$ cat src/rtl/ws2812_decoder.sv
// ws2812_decoder: recovers bits from WS2812-style high-pulse widths on a single
// wire, packs them MSB-first into bytes and writes each byte to frame memory.
//
// state        | meaning
// -------------+-----------------------------------------------------------
// S_WAIT_RESET | not armed; waiting for a full latch gap on the line
// S_IDLE       | armed; the next rising edge opens a frame
// S_HIGH       | line high; measuring the pulse width
// S_LOW        | line low between bits; watching for the latch gap
module ws2812_decoder #(
  parameter int INPUT_CLOCK_FREQ_MHZ = 50,
  parameter int MAX_LEDS             = 300,
  parameter int ADDRESS_WIDTH        = 12,
  parameter int BASE_ADDRESS         = 0
) (
  input  logic                     clk,
  input  logic                     resetn,
  input  logic                     din,
  output logic                     mem_we,
  output logic [7:0]               mem_wdata,
  output logic [ADDRESS_WIDTH-1:0] mem_waddr,
  output logic                     frame_done,
  output logic                     frame_error,
  output logic                     overflow,
  output logic [15:0]              byte_count
);

  localparam int T_GLITCH  = INPUT_CLOCK_FREQ_MHZ * 100 / 1000;
  localparam int T_SPLIT   = INPUT_CLOCK_FREQ_MHZ * 600 / 1000;
  localparam int T_MAXHIGH = INPUT_CLOCK_FREQ_MHZ * 2;
  localparam int T_RESET   = INPUT_CLOCK_FREQ_MHZ * 50;
  localparam int CAP       = MAX_LEDS * 3;
  localparam int HW        = $clog2(T_MAXHIGH + 1);
  localparam int LW        = $clog2(T_RESET + 1);
  localparam int BW        = $clog2(CAP + 1);

  localparam logic [HW-1:0]            C_GLITCH  = HW'(T_GLITCH);
  localparam logic [HW-1:0]            C_SPLIT   = HW'(T_SPLIT);
  localparam logic [HW-1:0]            C_MAXHIGH = HW'(T_MAXHIGH);
  localparam logic [LW-1:0]            C_RESET   = LW'(T_RESET);
  localparam logic [BW-1:0]            C_CAP     = BW'(CAP);
  localparam logic [ADDRESS_WIDTH-1:0] C_BASE    = ADDRESS_WIDTH'(BASE_ADDRESS);

  typedef enum logic [1:0] {
    S_WAIT_RESET,
    S_IDLE,
    S_HIGH,
    S_LOW
  } state_t;

  state_t          r_state, w_state_nxt;
  logic            r_sync1, r_sync2, r_prev;
  logic            w_rise, w_fall;
  logic [HW-1:0]   r_hcnt;
  logic [LW-1:0]   r_lcnt;
  logic [6:0]      r_shift;
  logic [2:0]      r_bitcnt;
  logic [BW-1:0]   r_byte_idx;
  logic            r_open;
  logic            w_start, w_bit_valid, w_bit, w_end_frame, w_stuck;

  assign w_rise = r_sync2 & ~r_prev;
  assign w_fall = ~r_sync2 & r_prev;

  // Two-stage synchronizer plus the registered copy used for edge detection
  always_ff @(posedge clk or negedge resetn) begin
    if (!resetn) begin
      r_sync1 <= 1'b0;
      r_sync2 <= 1'b0;
      r_prev  <= 1'b0;
    end else begin
      r_sync1 <= din;
      r_sync2 <= r_sync1;
      r_prev  <= r_sync2;
    end
  end

  // Saturating high/low run-length counters; each clears when the line flips
  always_ff @(posedge clk or negedge resetn) begin
    if (!resetn) begin
      r_hcnt <= '0;
      r_lcnt <= '0;
    end else begin
      if (!r_sync2)               r_hcnt <= '0;
      else if (r_hcnt != C_MAXHIGH) r_hcnt <= r_hcnt + 1'b1;
      if (r_sync2)                r_lcnt <= '0;
      else if (r_lcnt != C_RESET) r_lcnt <= r_lcnt + 1'b1;
    end
  end

  // State register
  always_ff @(posedge clk or negedge resetn) begin
    if (!resetn) r_state <= S_WAIT_RESET;
    else         r_state <= w_state_nxt;
  end

  // Next state and per-cycle decode events
  always_comb begin
    w_state_nxt = r_state;
    w_start     = 1'b0;
    w_bit_valid = 1'b0;
    w_end_frame = 1'b0;
    w_stuck     = 1'b0;
    w_bit       = (r_hcnt >= C_SPLIT);
    case (r_state)
      S_WAIT_RESET: begin
        if (r_lcnt == C_RESET) begin
          // a pulse landing exactly as the gap completes still opens a frame
          if (w_rise) begin
            w_start     = 1'b1;
            w_state_nxt = S_HIGH;
          end else begin
            w_state_nxt = S_IDLE;
          end
        end
      end
      S_IDLE: begin
        if (w_rise) begin
          w_start     = 1'b1;
          w_state_nxt = S_HIGH;
        end
      end
      S_HIGH: begin
        if (r_hcnt == C_MAXHIGH) begin
          w_stuck     = 1'b1;
          w_state_nxt = S_WAIT_RESET;
        end else if (w_fall) begin
          if (r_hcnt < C_GLITCH) begin
            w_state_nxt = r_open ? S_LOW : S_IDLE;
          end else begin
            w_bit_valid = 1'b1;
            w_state_nxt = S_LOW;
          end
        end
      end
      S_LOW: begin
        if (r_lcnt == C_RESET) begin
          w_end_frame = 1'b1;
          if (w_rise) begin
            w_start     = 1'b1;
            w_state_nxt = S_HIGH;
          end else begin
            w_state_nxt = S_IDLE;
          end
        end else if (w_rise) begin
          w_state_nxt = S_HIGH;
        end
      end
      default: w_state_nxt = S_WAIT_RESET;
    endcase
  end

  // Byte assembly, memory write port and frame status pulses
  always_ff @(posedge clk or negedge resetn) begin
    if (!resetn) begin
      mem_we      <= 1'b0;
      mem_wdata   <= '0;
      mem_waddr   <= C_BASE;
      frame_done  <= 1'b0;
      frame_error <= 1'b0;
      overflow    <= 1'b0;
      byte_count  <= '0;
      r_shift     <= '0;
      r_bitcnt    <= '0;
      r_byte_idx  <= '0;
      r_open      <= 1'b0;
    end else begin
      mem_we      <= 1'b0;
      frame_done  <= 1'b0;
      frame_error <= 1'b0;
      if (w_end_frame) begin
        if (r_byte_idx != '0) begin
          frame_done <= 1'b1;
          byte_count <= 16'(r_byte_idx);
        end
        if (r_bitcnt != '0) frame_error <= 1'b1;
      end
      if (w_stuck) frame_error <= 1'b1;
      // start is evaluated after end-of-frame so a back-to-back frame
      // reports the old count before the index clears
      if (w_start) begin
        r_shift    <= '0;
        r_bitcnt   <= '0;
        r_byte_idx <= '0;
        r_open     <= 1'b0;
        overflow   <= 1'b0;
      end else if (w_bit_valid) begin
        r_open   <= 1'b1;
        r_shift  <= {r_shift[5:0], w_bit};
        r_bitcnt <= r_bitcnt + 1'b1;
        if (r_bitcnt == 3'd7) begin
          if (r_byte_idx < C_CAP) begin
            mem_we     <= 1'b1;
            mem_wdata  <= {r_shift, w_bit};
            mem_waddr  <= C_BASE + ADDRESS_WIDTH'(r_byte_idx);
            r_byte_idx <= r_byte_idx + 1'b1;
          end else begin
            overflow <= 1'b1;
          end
        end
      end
    end
  end

endmodule

$ cat config.mk
export PLATFORM = ihp-sg13g2
export DESIGN_NAME = ws2812_decoder
export DESIGN_NICKNAME = d
export VERILOG_FILES = /design/src/rtl/ws2812_decoder.sv
export SDC_FILE = /design/constraint.sdc
export NUM_CORES = 1
export LEC_CHECK = 0
export BUFFER_PORTS_ARGS = -buffer_cell sg13g2_buf_4
export CORE_MARGIN = 20
export CORE_UTILIZATION = 48
export CTS_BUF_LIST = sg13g2_buf_4
export DETAILED_ROUTE_END_ITERATION = 6
export GPL_TIMING_DRIVEN = 0
export PLACE_DENSITY = 0.7
export SETUP_SLACK_MARGIN = 0.2
export SYNTH_ARGS = -nofsm -noshare
export SYNTH_HDL_FRONTEND = slang
export SYNTH_SLANG_ARGS = --single-unit
$ cat constraint.sdc
create_clock -name clk -period 2 [get_ports clk]
set_clock_uncertainty 0.15 [all_clocks]
set_input_delay 0.2 -clock clk [delete_from_list [all_inputs] [get_ports clk]]
set_output_delay 0.2 -clock clk [all_outputs]
set_load 0.01 [all_outputs]
# After elaboration in Yosys (flattened, before gate mapping)

Cells that the tools add are included.

Output and inout bits: 40
Word-level logic and storage cells: 101
Input bits: 3
Flip-flop bits (word level): 77

Reductions and logical operators: 13
Multiplexer cells: 47
Equality and inequality tests: 12
Bitwise operators: 5
Magnitude comparators: 3
Add/subtract/negate cells: 4

Operators with widths:

| cell                                                       | number |
|---|---|
| two-way mux 10 bit                                         | 4 |
| two-way mux 7 bit                                          | 4 |
| two-way mux 1 bit                                          | 25 |
| two-way mux 12 bit                                         | 2 |
| two-way mux 2 bit                                          | 8 |
| adder 12 x 1 -> 12 bit, second input constant              | 1 |
| equality test 12 bit, second input constant                | 1 |
| inequality test 12 bit, second input constant              | 1 |
| adder 10 x 1 -> 10 bit, second input constant              | 1 |
| less-than comparator 10 bit, second input constant         | 1 |
| nonzero test 10 bit                                        | 1 |
| case mux 2 bit (4 select lines)                            | 1 |
| nonzero test 2 bit                                         | 4 |
| adder 7 x 1 -> 7 bit, second input constant                | 1 |
| equality test 7 bit, second input constant                 | 1 |
| >= comparator 7 x 5 -> 1 bit, second input constant        | 1 |
| less-than comparator 7 x 3 -> 1 bit, second input constant | 1 |
| inequality test 7 bit, second input constant               | 1 |
| two-way mux 3 bit                                          | 2 |
| AND reduction 3 bit                                        | 2 |
| equality test 2 bit, second input constant                 | 2 |
| inequality test 2 bit, second input constant               | 2 |
| AND reduction 2 bit                                        | 2 |
| AND reduction 4 bit                                        | 1 |
| 11 further kinds                                           | 14 |

# Logic depth before layout (Yosys ltp)

Gate-level depths: netlist (run 1).

Word-level depth: 7
Gate-level depth with buffers: 8
Mapped depth without buffers: 6

# Worst setup path after synthesis (run 1)

No wires, ideal clock.

Path kind: register to register
Start: reg r_byte_idx[4]
End: reg r_byte_idx[3]
Path slack: 0.643 ns
Library setup time: 0.127 ns
Stages on the path, launching flop included: 8
Period minus slack after synthesis: 1.357 ns
Buffers on the path: 2
Required time: 1.723 ns
Arrival: 1.080 ns
Cell sequence: dfrbpq_1 nor4_2 a21oi_1 or4_1 buf_4 buf_8 or3_1 a21oi_1

Cells in the longest elaborated chain, start to end: 3

RTL lines:

| item                          | line | RTL |
|---|---|---|
| start, declared               | 58   | `logic [BW-1:0] r_byte_idx;` |
| start signal, assigned        | 196  | `r_byte_idx <= r_byte_idx + 1'b1;` |
| less-than comparator 10 bit   | 192  | `if (r_byte_idx < C_CAP) begin` |
| nonzero test 2 bit (no line)  | -    |  |
| AND reduction 3 bit (no line) | -    |  |

Every way passes these cells.
A chain may end at the register's enable or synchronous reset.

# Worst setup path in the final report (run 1)

Start: reg r_byte_idx[4]
End: reg mem_wdata[6]

Cells in the longest elaborated chain, start to end: 2

RTL lines:

| item                          | line | RTL |
|---|---|---|
| less-than comparator 10 bit   | 192  |  |
| AND reduction 4 bit (no line) | -    |  |
| end signal, assigned          | 194  | `mem_wdata <= {r_shift, w_bit};` |
| end, declared                 | 20   | `output logic [7:0] mem_wdata,` |

Every way passes these cells.

==> report_table.html, run 1 <==
<table>
<tr><th>Metric</th><th>Value</th></tr>
<tr><th colspan="2">Outcome</th></tr>
<tr><td>Outcome</td><td>finished with violations</td></tr>
<tr><td>Failing checks</td><td>max-fanout violations</td></tr>
<tr><th colspan="2">Pwr</th></tr>
<tr><td>Leakage</td><td>roughly 0.37 uW</td></tr>
<tr><td>Peak ir drop on the vdd network</td><td>3.81 mV</td></tr>
<tr><td>Pwr per Cell Area</td><td>378 mW/mm^2</td></tr>
<tr><th colspan="2">Critical path</th></tr>
<tr><td>Crit path launch type</td><td>flop</td></tr>
<tr><td>Required time at the endpoint of the critical path</td><td>~2.0 ns</td></tr>
<tr><td>Critical path arrival</td><td>between 1.5 and 2 ns</td></tr>
<tr><td>Worst Setup End Kind</td><td>flop</td></tr>
<tr><td>Worst reg2reg setup slack</td><td>0.29 ns</td></tr>
<tr><td>Classification of the worst setup path</td><td>flop to flop</td></tr>
<tr><td>Top fanout value on the critical path</td><td>8</td></tr>
<tr><th colspan="2">Placed design</th></tr>
<tr><td>Cell area reported after detailed placement</td><td>between 0.007 and 0.008 mm^2</td></tr>
<tr><td>Placer congestion estimate</td><td>between 0.4 and 0.5</td></tr>
<tr><td>Number of buffer cells added on primary ports</td><td>34</td></tr>
<tr><td>Sum of net half-perimeters after detailed placement</td><td>between 7000 and 8000 um</td></tr>
<tr><th colspan="2">Synthesis</th></tr>
<tr><td>Synth area leader</td><td>dfrbpq_1</td></tr>
<tr><td>Share of the yosys chip area belonging to registers</td><td>0.591</td></tr>
<tr><td>Synthesized cell area</td><td>0.00639 mm^2</td></tr>
<tr><td>Avg Inst Size Synth</td><td>19.0 um^2</td></tr>
<tr><td>Synthesized flop and latch total</td><td>77</td></tr>
<tr><td>Number of warnings reported in the yosys synthesis log</td><td>1</td></tr>
<tr><td>Top flip-flop cell by instance count after synthesis</td><td>dfrbpq_1</td></tr>
<tr><td>Number of instances in the synthesized netlist</td><td>approximately 340</td></tr>
<tr><td>Fraction of synthesized cell area taken by the top area cell type</td><td>0.591</td></tr>
<tr><td>Number of distinct library cell variants in the gate-level netlist after synthesis</td><td>31</td></tr>
<tr><td>Area contributors post-synth</td><td>dfrbpq_1, mux2_1, o21ai_1, nand2_1, nor2_1</td></tr>
<tr><th colspan="2">Final layout</th></tr>
<tr><td>Synth-to-Final Area Change</td><td>16.4%</td></tr>
<tr><td>Ratio of cells with drive above 1 in the final layout</td><td>0.162</td></tr>
<tr><td>Post-route standard cell area excluding fillers</td><td>around 0.0074 mm^2</td></tr>
<tr><td>Antenna cells</td><td>0</td></tr>
<tr><td>Number of nets at the end of the flow</td><td>427</td></tr>
<tr><td>Total of fill cells in the finished design</td><td>626</td></tr>
<tr><th colspan="2">Clock network</th></tr>
<tr><td>Maximum clock path buffer count</td><td>2</td></tr>
<tr><td>Total clock buffers created by CTS</td><td>17</td></tr>
<tr><td>Clock tree from TritonCTS</td><td>done</td></tr>
<tr><td>Cell at the root of the clock tree</td><td>buf_4</td></tr>
<tr><td>Clock net sink count</td><td>77</td></tr>
<tr><td>Max H-tree Level</td><td>4</td></tr>
<tr><td>Clock insertion delay at the later pin of the skew report</td><td>about 0.29 ns</td></tr>
<tr><td>Clk pin slew, worst setup/hold paths</td><td>around 0.04 ns</td></tr>
<tr><th colspan="2">Drt</th></tr>
<tr><td>Sum of Metal4 wire segment lengths after detailed routing</td><td>roughly 270 um</td></tr>
<tr><td>Metal3 wire length</td><td>4630 um</td></tr>
<tr><td>Remaining antenna violation count after routing</td><td>0</td></tr>
<tr><td>Routed Metal2 length</td><td>roughly 5500 um</td></tr>
<tr><td>Uppermost layer routed</td><td>Metal4</td></tr>
<tr><td>Total wire length after detailed routing</td><td>10400 um</td></tr>
<tr><td>DR vias</td><td>between 2000 and 3000</td></tr>
<tr><td>Average vias per placed instance</td><td>just over 6</td></tr>
<tr><td>Residual DRC count</td><td>0</td></tr>
<tr><td>Detailed-routing iteration count for the pre-antenna-repair pass</td><td>4</td></tr>
<tr><td>Wire length per cell</td><td>around 25 um</td></tr>
<tr><td>Violation count after the first detailed-routing iteration</td><td>156</td></tr>
<tr><th colspan="2">Die</th></tr>
<tr><td># IOs</td><td>43</td></tr>
<tr><td>Initial core utilization</td><td>0.508</td></tr>
<tr><td>Placeable core area</td><td>roughly 0.013 mm^2</td></tr>
<tr><td>Die width</td><td>approximately 160 um</td></tr>
<tr><td>Tap Cells</td><td>0</td></tr>
<tr><td>Number of standard-cell rows in the floorplan</td><td>29</td></tr>
<tr><td>Floorplan die area</td><td>0.0241 mm^2</td></tr>
<tr><td>Die Span Y</td><td>155 um</td></tr>
<tr><th colspan="2">STA</th></tr>
<tr><td>Total Neg Setup Slack</td><td>0 ns</td></tr>
<tr><td>Worst-case headroom to the max-slew limit</td><td>0.801</td></tr>
<tr><td>Setup-violating endpoint count in the final report</td><td>0</td></tr>
<tr><td>Max-fanout violation count</td><td>1</td></tr>
<tr><td>Slew at the pin with the worst max-slew slack</td><td>around 0.50 ns</td></tr>
<tr><td>Clock period minus worst slack</td><td>1.71 ns</td></tr>
<tr><td>Share of the clock period used by the worst path</td><td>0.857</td></tr>
<tr><td>Hold violation total from the final report</td><td>0</td></tr>
<tr><td>Unrepaired setup endpoints after global routing</td><td>true</td></tr>
<tr><td>F_max</td><td>about 580 MHz</td></tr>
<tr><td>Worst hold margin</td><td>0.0454 ns</td></tr>
<tr><td>Pins Over Slew Limit</td><td>0</td></tr>
<tr><th colspan="2">Global route</th></tr>
<tr><td>Total grt overflow</td><td>0</td></tr>
<tr><td>Wire length of the first global-routing pass</td><td>between 15000 and 20000 um</td></tr>
<tr><td>Antenna violations before repair</td><td>0</td></tr>
<tr><td>Vias in the first global route</td><td>2659</td></tr>
<tr><td>Global Route Usage Sum</td><td>0.0622</td></tr>
<tr><td>Maximum number of pins on one net before global-route repair</td><td>17</td></tr>
<tr><th colspan="2">Min path</th></tr>
<tr><td>Worst hold-check path type</td><td>flop to flop</td></tr>
<tr><th colspan="2">Job</th></tr>
<tr><td>Max-cap violations</td><td>0</td></tr>
</table>
==> sequential cells by signal, summed over array words and instances (netlist names), 2 cells and up <==
name and count:
mem_waddr 10, r_byte_idx 10, r_hcnt 7, r_lcnt 12, mem_wdata 8, r_bitcnt 3, r_shift 7, r_state 2
byte_count 10
==> Yosys cell counts (5+ instances only) <==
| cell | number |
|---|---|
| xor2_1 | 9 |
| nor2_1 | 24 |
| and4_1 | 6 |
| nor3_1 | 8 |
| inv_1 | 16 |
| o21ai_1 | 33 |
| xnor2_1 | 8 |
| a21oi_1 | 16 |
| nand2_1 | 38 |
| nand3_1 | 8 |
| mux2_1 | 18 |
| dfrbpq_1 | 77 |
| buf_1 | 13 |
| nor4_1 | 6 |
| nand2b_1 | 5 |
| nand4_1 | 13 |
==> logic make-up after synthesis <==
group | share of synthesized area
flops | 0.591
other cells | 0.00114
simple gates | 0.191
compound gates | 0.0807
buf+inv | 0.0463
mux | 0.0511
xor+xnor | 0.0386
==> routing by layer <==
layer	vias to the layer above	track usage
Metal5	-	0
Metal2	1201	0.160
Metal3	42	0.0965
Metal4	0	0
Metal1	1389	-
==> cell usage in the layout, fill, tap and decap left out, types with 4 or more instances in the layout <==
cell / instances
a21oi_1: 15
and2_1: 4
and4_1: 6
buf_1: 35
buf_2: 8
buf_4: 53
dfrbpq_1: 77
inv_1: 19
mux2_1: 18
nand2_1: 38
nand2b_1: 5
nand3_1: 8
nand3b_1: 4
nand4_1: 13
nor2_1: 24
nor3_1: 8
nor4_1: 5
nor4_2: 4
o21ai_1: 33
tielo: 8
xnor2_1: 8
xor2_1: 9
==> path summary, 6_finish.rpt <==
check	startpoint	end	cells after the start
min reg2reg	r_sync1$_DFF_PN0_	r_sync2$_DFF_PN0_	0
min	r_sync1$_DFF_PN0_	r_sync2$_DFF_PN0_	0
min in group asynchronous	resetn	mem_waddr[5]$_DFFE_PN0P_	2
max reg2reg	r_byte_idx[4]$_DFFE_PN0P_	mem_wdata[6]$_DFFE_PN0P_	10
max	r_byte_idx[4]$_DFFE_PN0P_	mem_wdata[6]$_DFFE_PN0P_	10
max in group asynchronous	resetn	r_byte_idx[4]$_DFFE_PN0P_	5
==> layout make-up <==
| cell class | count | area, um^2 | area share |
|---|---|---|---|
| sequential | 77 | 3770 | 0.508 |
| multi-input combinational | 221 | 2330 | 0.313 |
| timing repair buffer | 62 | 715 | 0.0962 |
| clock buffer | 17 | 247 | 0.0332 |
| buffer | 20 | 198 | 0.0266 |
| inverter | 17 | 98.0 | 0.0132 |
| tie | 8 | 58.1 | 0.00781 |
| clock inverter | 3 | 16.3 | 0.00220 |
==> worst max-delay path, stage by stage, from the launching register on <==
cell and delay [ns]:
dfrbpq_1 0.18, buf_2 0.12, nor4_2 0.17, a21oi_2 0.11, or4_1 0.22, buf_4 0.09, buf_8 0.08, buf_2 0.12
buf_8 0.10, buf_2 0.12, mux2_1 0.15
==> power breakdown <==
group	internal (uW)	total (uW)	switching, uW
logic	20.8	59.4	38.6
clock network	314	650	336
registers	2090	2100	11.4
==> stage by stage <==
| step | instances | setup slack, ns | power [uW] | util |
|---|---|---|---|---|
| 5_1_grt | 425 | 0.193 | 2890 | 0.591 |
| 3_3_place_gp | 377 | 0.532 | 2170 | 0.551 |
| 6_report | 425 | 0.287 | 2810 | 0.591 |
| 2_1_floorplan | 343 | 0.643 | 2150 | - |
| 3_5_place_dp | 403 | 0.0828 | 2180 | 0.566 |
| 4_1_cts | 425 | 0.203 | 2830 | 0.590 |
==> what timing repair did <==
action	4_1_cts	5_1_grt
pin swaps	1	2
resized for setup	3	4
setup buffers	1	0
hold buffers	1	0
hold endpoints to repair	1	0
gates cloned	0	0
endpoints found under the setup margin	6	11
Power figures use the tool's default switching activity.
==> run 2: changes to the inputs <==
--- a/config.mk
+++ b/config.mk
@@ -6,7 +6,7 @@
 export NUM_CORES = 1
 export LEC_CHECK = 0
 export BUFFER_PORTS_ARGS = -buffer_cell sg13g2_buf_4
-export CORE_MARGIN = 20
+export CORE_MARGIN = 17
 export CORE_UTILIZATION = 48
 export CTS_BUF_LIST = sg13g2_buf_4
 export DETAILED_ROUTE_END_ITERATION = 6
==> run 2 against run 1 <==
The run still ends with max-fanout violations unresolved. Wire length fell by 1.9%. Power barely moved. Non-clock buffer count rose by 2. Core utilization fell by 1.8 points. Sequential power barely moved. Via count fell by 0.53%. Setup slack improved by 0.037 ns. Clock power barely moved. Sequential cell count did not move. Critical endpoint is now mem_wdata[5]$_DFFE_PN0P_. Largest cell class unchanged. Largest power group unchanged.
==> report_table.html, run 2 (synthesis gave the netlist of run 1 again) <==
<table>
<tr><th>Metric</th><th>Value</th></tr>
<tr><th colspan="2">Clock network</th></tr>
<tr><td>Total clock buffers created by CTS</td><td>17</td></tr>
<tr><td>Clock net sink count</td><td>77</td></tr>
<tr><td>Maximum clock path buffer count</td><td>2</td></tr>
<tr><td>Clock tree from TritonCTS</td><td>done</td></tr>
<tr><td>Clock insertion delay at the later pin of the skew report</td><td>~0.29 ns</td></tr>
<tr><td>Max H-tree Level</td><td>4</td></tr>
<tr><td>Cell at the root of the clock tree</td><td>buf_4</td></tr>
<tr><td>Clk pin slew, worst setup/hold paths</td><td>around 0.040 ns</td></tr>
<tr><th colspan="2">Final layout</th></tr>
<tr><td>Top library cells by usage in the layout, fill and taps aside</td><td>dfrbpq_1, buf_4, nand2_1</td></tr>
<tr><td>Antenna cells</td><td>0</td></tr>
<tr><td>Total of fill cells in the finished design</td><td>between 600 and 700</td></tr>
<tr><td>Register with the most flip-flops</td><td>r_lcnt</td></tr>
<tr><td>Ratio of cells with drive above 1 in the final layout</td><td>0.164</td></tr>
<tr><td>Number of nets at the end of the flow</td><td>roughly 430</td></tr>
<tr><td>Synth-to-Final Area Change</td><td>16.7%</td></tr>
<tr><td>Most common library cell in the layout ignoring fill and taps</td><td>dfrbpq_1</td></tr>
<tr><td>Area taken by flip-flops and latches</td><td>about 0.0038 mm^2</td></tr>
<tr><td>Area of the multi-input gates</td><td>approximately 0.0023 mm^2</td></tr>
<tr><td>Max reg flops</td><td>12</td></tr>
<tr><th colspan="2">Die</th></tr>
<tr><td>Number of standard-cell rows in the floorplan</td><td>30</td></tr>
<tr><td>Tap Cells</td><td>0</td></tr>
<tr><td>Placeable core area</td><td>~0.013 mm^2</td></tr>
<tr><td># IOs</td><td>43</td></tr>
<tr><td>Initial core utilization</td><td>0.491</td></tr>
<tr><td>Die width</td><td>about 150 um</td></tr>
<tr><td>Die Span Y</td><td>about 150 um</td></tr>
<tr><td>Floorplan die area</td><td>0.0223 mm^2</td></tr>
<tr><th colspan="2">Pwr</th></tr>
<tr><td>Pwr per Cell Area</td><td>around 380 mW/mm^2</td></tr>
<tr><td>Leakage</td><td>about 0.39 uW</td></tr>
<tr><td>Peak ir drop on the vdd network</td><td>8.60 mV</td></tr>
<tr><th colspan="2">Critical path</th></tr>
<tr><td>Count of cells along the worst register-to-register path</td><td>10</td></tr>
<tr><td>Worst reg2reg setup slack</td><td>~0.32 ns</td></tr>
<tr><td>Cell family with the largest share of critical-path delay</td><td>buffers and inverters</td></tr>
<tr><td>Crit path launch type</td><td>flop</td></tr>
<tr><td>Slowest library cell on the worst path</td><td>or4_1</td></tr>
<tr><td>Top fanout value on the critical path</td><td>8</td></tr>
<tr><td>Critical path arrival</td><td>~1.7 ns</td></tr>
<tr><td>CP cell instances</td><td>buf_2 &gt; nor4_2 &gt; a21oi_2 &gt; or4_1 &gt; buf_4 &gt; buf_8 &gt; buf_2 &gt; buf_8 &gt; buf_4 &gt; mux2_1</td></tr>
<tr><td>CP peak stage delay</td><td>0.22 ns</td></tr>
<tr><td>Startpoint of the worst-slack reg-to-reg timing path</td><td>r_byte_idx[4]$_DFFE_PN0P_</td></tr>
<tr><td>Crit Reg-Reg Endpoint</td><td>mem_wdata[5]$_DFFE_PN0P_</td></tr>
<tr><td>Classification of the worst setup path</td><td>flop to flop</td></tr>
<tr><td>Worst Setup End Kind</td><td>flop</td></tr>
<tr><td>Crit path buffers/inverters</td><td>6</td></tr>
<tr><td>Required time at the endpoint of the critical path</td><td>a little over 2 ns</td></tr>
<tr><th colspan="2">Outcome</th></tr>
<tr><td>Failing checks</td><td>max-fanout violations</td></tr>
<tr><td>Outcome</td><td>finished with violations</td></tr>
<tr><th colspan="2">STA</th></tr>
<tr><td>Unrepaired setup endpoints after global routing</td><td>false</td></tr>
<tr><td>Total Neg Setup Slack</td><td>0 ns</td></tr>
<tr><td>Share of the clock period used by the worst path</td><td>0.838</td></tr>
<tr><td>Max-fanout violation count</td><td>1</td></tr>
<tr><td>Setup-violating endpoint count in the final report</td><td>0</td></tr>
<tr><td>Clock period minus worst slack</td><td>1.68 ns</td></tr>
<tr><td>Slew at the pin with the worst max-slew slack</td><td>roughly 0.5 ns</td></tr>
<tr><td>Worst-case headroom to the max-slew limit</td><td>0.801</td></tr>
<tr><td>F_max</td><td>596 MHz</td></tr>
<tr><td>Pins Over Slew Limit</td><td>0</td></tr>
<tr><td>Worst hold margin</td><td>0.0455 ns</td></tr>
<tr><td>Hold violation total from the final report</td><td>0</td></tr>
<tr><th colspan="2">Global route</th></tr>
<tr><td>Total grt overflow</td><td>0</td></tr>
<tr><td>Maximum number of pins on one net before global-route repair</td><td>17</td></tr>
<tr><td>Vias in the first global route</td><td>~2700</td></tr>
<tr><td>Wire length of the first global-routing pass</td><td>17100 um</td></tr>
<tr><td>Global Route Usage Sum</td><td>0.0686</td></tr>
<tr><td>Antenna violations before repair</td><td>0</td></tr>
<tr><th colspan="2">Min path</th></tr>
<tr><td>Destination of the worst hold path</td><td>r_sync2$_DFF_PN0_</td></tr>
<tr><td>Worst hold-check path type</td><td>flop to flop</td></tr>
<tr><td>Worst Hold Depth</td><td>0</td></tr>
<tr><td>Hold_sp</td><td>r_sync1$_DFF_PN0_</td></tr>
<tr><th colspan="2">Drt</th></tr>
<tr><td>DR vias</td><td>about 2600</td></tr>
<tr><td>Detailed-routing iteration count for the pre-antenna-repair pass</td><td>4</td></tr>
<tr><td>Average vias per placed instance</td><td>6.13</td></tr>
<tr><td>Total wire length after detailed routing</td><td>between 10000 and 15000 um</td></tr>
<tr><td>Violation count after the first detailed-routing iteration</td><td>around 170</td></tr>
<tr><td>Wire length per cell</td><td>between 20 and 25 um</td></tr>
<tr><td>Residual DRC count</td><td>0</td></tr>
<tr><td>Remaining antenna violation count after routing</td><td>0</td></tr>
<tr><th colspan="2">Placed design</th></tr>
<tr><td>Number of buffer cells added on primary ports</td><td>34</td></tr>
<tr><td>Sum of net half-perimeters after detailed placement</td><td>between 7000 and 8000 um</td></tr>
<tr><td>Placer congestion estimate</td><td>~0.46</td></tr>
<tr><th colspan="2">Job</th></tr>
<tr><td>Max-cap violations</td><td>0</td></tr>
</table>
==> run 2: cell count changes in the layout (fill, tap and decap cells not counted) <==
cell,previous run,this run
a21o_1,3,2
a21o_2,0,1
buf_1,35,37
buf_2,8,7
buf_4,53,54
==> run 2: final cells by class <==
type | count | share of cell area
Inverter | 17 | 0.0131
Multi-Input combinational cell | 221 | 0.313
Buffer | 20 | 0.0265
Tie cell | 8 | 0.00779
Timing Repair Buffer | 64 | 0.0986
Clock inverter | 3 | 0.00219
Sequential cell | 77 | 0.506
Clock buffer | 17 | 0.0331
==> run 2: per-stage QoR <==
step | cell area (um^2) | utilization | std cells | setup WS [ns] | power [uW]
floorplan | 6440 | - | 343 | 0.643 | 2150
global placement | 6930 | 0.533 | 377 | 0.520 | 2180
detailed placement | 7120 | 0.547 | 403 | 0.0453 | 2180
CTS | 7430 | 0.571 | 425 | 0.241 | 2820
global route | 7450 | 0.573 | 427 | 0.206 | 2890
finish | 7450 | 0.573 | 427 | 0.323 | 2810
==> run 2: where the power goes <==
group          switching (uW)  internal (uW)
logic                    38.4           21.5
registers                11.8           2090
clock network             334            313
total                     384           2420
==> run 2: worst max path at each step <==
stage / startpoint / endpoint / slack, ns / cells past startpoint
6_report: r_byte_idx[4]$_DFFE_PN0P_ / mem_wdata[5]$_DFFE_PN0P_ / 0.32 / 10
3_5_place_dp: r_byte_idx[4]$_DFFE_PN0P_ / mem_wdata[6]$_DFFE_PN0P_ / 0.05 / 10
3_3_place_gp: r_byte_idx[4]$_DFFE_PN0P_ / r_byte_idx[6]$_DFFE_PN0P_ / 0.52 / 7
2_1_floorplan: r_byte_idx[4]$_DFFE_PN0P_ / r_byte_idx[3]$_DFFE_PN0P_ / 0.64 / 7
4_1_cts: r_hcnt[1]$_DFFE_PN0P_ / mem_wdata[5]$_DFFE_PN0P_ / 0.24 / 9
5_1_grt: r_byte_idx[4]$_DFFE_PN0P_ / byte_count[7]$_DFFE_PN0P_ / 0.21 / 9
==> run 2: repair_timing <==
| action | CTS | global route |
|---|---|---|
| endpoints found under the setup margin | 6 | 13 |
| endpoints found under the hold margin | 1 | 0 |
| resized for setup | 4 | 5 |
| hold buffers | 1 | 0 |
| pin swaps | 1 | 3 |
| setup buffers | 1 | 2 |
| cloned | 0 | 0 |
==> run 2: worst register-to-register path: cells and delay by family, from the launching register on <==
family | cells | stage delay, ns
DFF | 1 | 0.18
AOI/OAI and AO/OA | 1 | 0.11
buffers and inverters | 6 | 0.61
muxes | 1 | 0.14
and+or+nand+nor | 2 | 0.39
==> run 2: per-layer routing <==
layer | global-route usage | wire [um] | up-vias
Metal1 | - | - | 1395
Metal2 | 0.182 | 5740 | 1184
Metal3 | 0.102 | 4280 | 39
Metal4 | 0 | 210 | 0
Metal5 | 0 | 0 | -
==> run 3: changes to the inputs <==
==> constraint.sdc (replaced) <==
create_clock -name clk -period 1.6 [get_ports clk]
set_clock_uncertainty 0.15 [all_clocks]
set_input_delay 0.16 -clock clk [delete_from_list [all_inputs] [get_ports clk]]
set_output_delay 0.16 -clock clk [all_outputs]
set_load 0.01 [all_outputs]
==> run 3 against run 2 <==
The run still ends with max-fanout violations unresolved. Critical path type unchanged. Critical path depth grew 4. Count of clock-buffer cells in the layout unchanged. Die area stayed put. Largest cell class unchanged. Combinational power is 43% higher.
==> report_table.html, run 3 (synthesis gave the netlist of run 1 again) <==
<table>
<tr><th>Metric</th><th>Value</th></tr>
<tr><th colspan="2">Critical path</th></tr>
<tr><td>Worst reg2reg setup slack</td><td>0.05 ns</td></tr>
<tr><td>Critical path arrival</td><td>between 1.5 and 2 ns</td></tr>
<tr><td>Most Frequent Cell on Critical Path</td><td>buf_1</td></tr>
<tr><td>Slowest library cell on the worst path</td><td>dfrbpq_2</td></tr>
<tr><td>Crit path buffers/inverters</td><td>10</td></tr>
<tr><td>Crit path from</td><td>r_byte_idx[7]$_DFFE_PN0P_</td></tr>
<tr><td>Top fanout value on the critical path</td><td>8</td></tr>
<tr><td>Number of logic stages on the critical path including buffering</td><td>14</td></tr>
<tr><td>Count of cells along the worst register-to-register path</td><td>14</td></tr>
<tr><td>Classification of the worst setup path</td><td>flop to flop</td></tr>
<tr><td>Startpoint of the worst-slack reg-to-reg timing path</td><td>r_byte_idx[7]$_DFFE_PN0P_</td></tr>
<tr><td>Cell family with the largest share of critical-path delay</td><td>buffers and inverters</td></tr>
<tr><td>Required time at the endpoint of the critical path</td><td>1.62 ns</td></tr>
<tr><td>Crit Reg-Reg Endpoint</td><td>overflow$_DFFE_PN0P_</td></tr>
<tr><td>Worst setup path endpoint</td><td>overflow$_DFFE_PN0P_</td></tr>
<tr><td>CP peak stage delay</td><td>~0.20 ns</td></tr>
<tr><td>Worst Setup End Kind</td><td>flop</td></tr>
<tr><td>CP cell instances</td><td>buf_8 &gt; nand3_1 &gt; a21oi_2 &gt; buf_1 &gt; buf_1 &gt; buf_1 &gt; buf_1 &gt; buf_1 &gt; buf_1 &gt; buf_1 &gt; buf_1 &gt; buf_2 &gt; a21oi_2 &gt; nor2_2</td></tr>
<tr><td>Crit path launch type</td><td>flop</td></tr>
<tr><th colspan="2">Drt</th></tr>
<tr><td>Remaining antenna violation count after routing</td><td>0</td></tr>
<tr><td>Sum of Metal4 wire segment lengths after detailed routing</td><td>207 um</td></tr>
<tr><td>Total wire length after detailed routing</td><td>11900 um</td></tr>
<tr><td>Detailed-routing iteration count for the pre-antenna-repair pass</td><td>4</td></tr>
<tr><td>Wire length per cell</td><td>25.0 um</td></tr>
<tr><td>Average vias per placed instance</td><td>between 6 and 7</td></tr>
<tr><td>DR vias</td><td>slightly below 3000</td></tr>
<tr><td>Routed Metal2 length</td><td>approximately 6900 um</td></tr>
<tr><td>Violation count after the first detailed-routing iteration</td><td>between 200 and 250</td></tr>
<tr><td>Metal3 wire length</td><td>4730 um</td></tr>
<tr><td>Residual DRC count</td><td>0</td></tr>
<tr><th colspan="2">Final layout</th></tr>
<tr><td>Total of fill cells in the finished design</td><td>around 580</td></tr>
<tr><td>Register with the most flip-flops</td><td>r_lcnt</td></tr>
<tr><td>Post-route standard cell area excluding fillers</td><td>between 0.008 and 0.009 mm^2</td></tr>
<tr><td>Final standard cell utilization of the core</td><td>0.652</td></tr>
<tr><td>Max reg flops</td><td>12</td></tr>
<tr><td>Fin cells</td><td>around 470</td></tr>
<tr><td>Antenna cells</td><td>0</td></tr>
<tr><td>Number of nets at the end of the flow</td><td>476</td></tr>
<tr><td>Most common library cell in the layout ignoring fill and taps</td><td>buf_1</td></tr>
<tr><td>Top library cells by usage in the layout, fill and taps aside</td><td>buf_1, dfrbpq_1, buf_4</td></tr>
<tr><td>Synth-to-Final Area Change</td><td>32.8%</td></tr>
<tr><td>Ratio of cells with drive above 1 in the final layout</td><td>0.268</td></tr>
<tr><th colspan="2">Die</th></tr>
<tr><td>Number of standard-cell rows in the floorplan</td><td>30</td></tr>
<tr><td>Tap Cells</td><td>0</td></tr>
<tr><td>Initial core utilization</td><td>0.491</td></tr>
<tr><td>Floorplan die area</td><td>approximately 0.022 mm^2</td></tr>
<tr><td>Placeable core area</td><td>roughly 0.013 mm^2</td></tr>
<tr><td>Die width</td><td>about 150 um</td></tr>
<tr><td># IOs</td><td>43</td></tr>
<tr><td>Die Span Y</td><td>between 100 and 150 um</td></tr>
<tr><th colspan="2">Placed design</th></tr>
<tr><td>Placed cell count</td><td>403</td></tr>
<tr><td>Sum of net half-perimeters after detailed placement</td><td>approximately 7700 um</td></tr>
<tr><td>Number of buffer cells added on primary ports</td><td>34</td></tr>
<tr><td>Cell area reported after detailed placement</td><td>0.00712 mm^2</td></tr>
<tr><td>Placer congestion estimate</td><td>between 0.4 and 0.5</td></tr>
<tr><th colspan="2">STA</th></tr>
<tr><td>F_max</td><td>between 600 and 700 MHz</td></tr>
<tr><td>Share of the clock period used by the worst path</td><td>0.966</td></tr>
<tr><td>Slew at the pin with the worst max-slew slack</td><td>~0.24 ns</td></tr>
<tr><td>Setup-violating endpoint count in the final report</td><td>0</td></tr>
<tr><td>Clock period minus worst slack</td><td>1.55 ns</td></tr>
<tr><td>Pins Over Slew Limit</td><td>0</td></tr>
<tr><td>Unrepaired setup endpoints after global routing</td><td>true</td></tr>
<tr><td>Hold violation total from the final report</td><td>0</td></tr>
<tr><td>Total Neg Setup Slack</td><td>0 ns</td></tr>
<tr><td>Max-fanout violation count</td><td>1</td></tr>
<tr><td>Worst-case headroom to the max-slew limit</td><td>0.905</td></tr>
<tr><th colspan="2">Pwr</th></tr>
<tr><td>Peak ir drop on the vdd network</td><td>about 5.3 mV</td></tr>
<tr><td>Share of power burned in combinational logic</td><td>0.024</td></tr>
<tr><td>Switching power as a share of total power</td><td>0.140</td></tr>
<tr><td>Leakage</td><td>approximately 0.35 uW</td></tr>
<tr><td>Part of the power in the clock network</td><td>0.231</td></tr>
<tr><td>Pwr per Cell Area</td><td>roughly 420 mW/mm^2</td></tr>
<tr><td>Switching component of the power</td><td>between 400 and 500 uW</td></tr>
<tr><td>Flop pwr share</td><td>0.744</td></tr>
<tr><td>Internal power of the cells</td><td>~3000 uW</td></tr>
<tr><th colspan="2">Outcome</th></tr>
<tr><td>Failing checks</td><td>max-fanout violations</td></tr>
<tr><td>Outcome</td><td>finished with violations</td></tr>
<tr><th colspan="2">Global route</th></tr>
<tr><td>Vias in the first global route</td><td>approximately 2900</td></tr>
<tr><td>Wire length of the first global-routing pass</td><td>between 15000 and 20000 um</td></tr>
<tr><td>Global Route Usage Sum</td><td>0.0740</td></tr>
<tr><td>Antenna violations before repair</td><td>0</td></tr>
<tr><td>Maximum number of pins on one net before global-route repair</td><td>17</td></tr>
<tr><td>Total grt overflow</td><td>0</td></tr>
<tr><th colspan="2">Clock network</th></tr>
<tr><td>Cell at the root of the clock tree</td><td>buf_4</td></tr>
<tr><td>Clock tree from TritonCTS</td><td>done</td></tr>
<tr><td>Clock net sink count</td><td>77</td></tr>
<tr><td>Maximum clock path buffer count</td><td>2</td></tr>
<tr><td>Clock insertion delay at the later pin of the skew report</td><td>~0.29 ns</td></tr>
<tr><td>Clk pin slew, worst setup/hold paths</td><td>0.05 ns</td></tr>
<tr><td>Max H-tree Level</td><td>4</td></tr>
<tr><td>Total clock buffers created by CTS</td><td>17</td></tr>
<tr><th colspan="2">Min path</th></tr>
<tr><td>Worst hold-check path type</td><td>input pin to asynchronous set/reset pin</td></tr>
<tr><th colspan="2">Job</th></tr>
<tr><td>Max-cap violations</td><td>0</td></tr>
</table>
==> run 3: worst min path at each step <==
stage,end,slack (ns),startpoint
5_1_grt,r_lcnt[10]$_DFFE_PN0P_,0.006,resetn
2_1_floorplan,r_sync2$_DFF_PN0_,0.03,r_sync1$_DFF_PN0_
4_1_cts,r_lcnt[10]$_DFFE_PN0P_,0.01,resetn
3_5_place_dp,r_sync2$_DFF_PN0_,0.03,r_sync1$_DFF_PN0_
3_3_place_gp,r_sync2$_DFF_PN0_,0.03,r_sync1$_DFF_PN0_
6_report,r_lcnt[10]$_DFFE_PN0P_,0.02,resetn
==> run 3: power by group through the flow <==
stage / Sequential [uW] / Combinational, uW / Clock [uW]
after floorplan: 2660 / 31.7 / 0
after global placement: 2660 / 62.1 / 0
after detailed placement: 2660 / 71.9 / 0
after CTS: 2630 / 75.5 / 832
after global routing: 2630 / 95.4 / 911
final: 2630 / 85.5 / 817
==> run 3: area by class of cell <==
type	count	area, um^2	area share
Timing Repair Buffer	111	1500	0.177
Clock buffer	17	247	0.0291
Clock inverter	3	16.3	0.00193
Multi-Input combinational cell	221	2450	0.289
Tie cell	8	58.1	0.00685
Inverter	17	105	0.0124
Sequential cell	77	3800	0.448
Buffer	20	303	0.0357
==> run 3: layer usage <==
metal	vias to the layer above	GRT usage	share of wire
Metal1	1493	-	-
Metal2	1354	0.200	0.58
Metal3	58	0.106	0.40
Metal4	0	0.000830	0.017
Metal5	-	0	0
==> run 3: through the flow <==
stage / power (uW) / setup WS, ns / hold slack, ns
after floorplan: 2690 / 0.243 / 0.0336
after global placement: 2720 / 0.120 / 0.0347
after detailed placement: 2730 / -0.355 / 0.0348
after CTS: 3540 / 0.101 / 0.0135
after global routing: 3630 / -0.0482 / 0.00630
final: 3530 / 0.0542 / 0.0247
==> run 3: repair_timing <==
item,CTS,global route
hold endpoints to repair,1,0
hold buffers,1,0
pin swaps,25,16
setup buffers,34,16
setup endpoints to repair,51,52
gates resized for setup,61,44
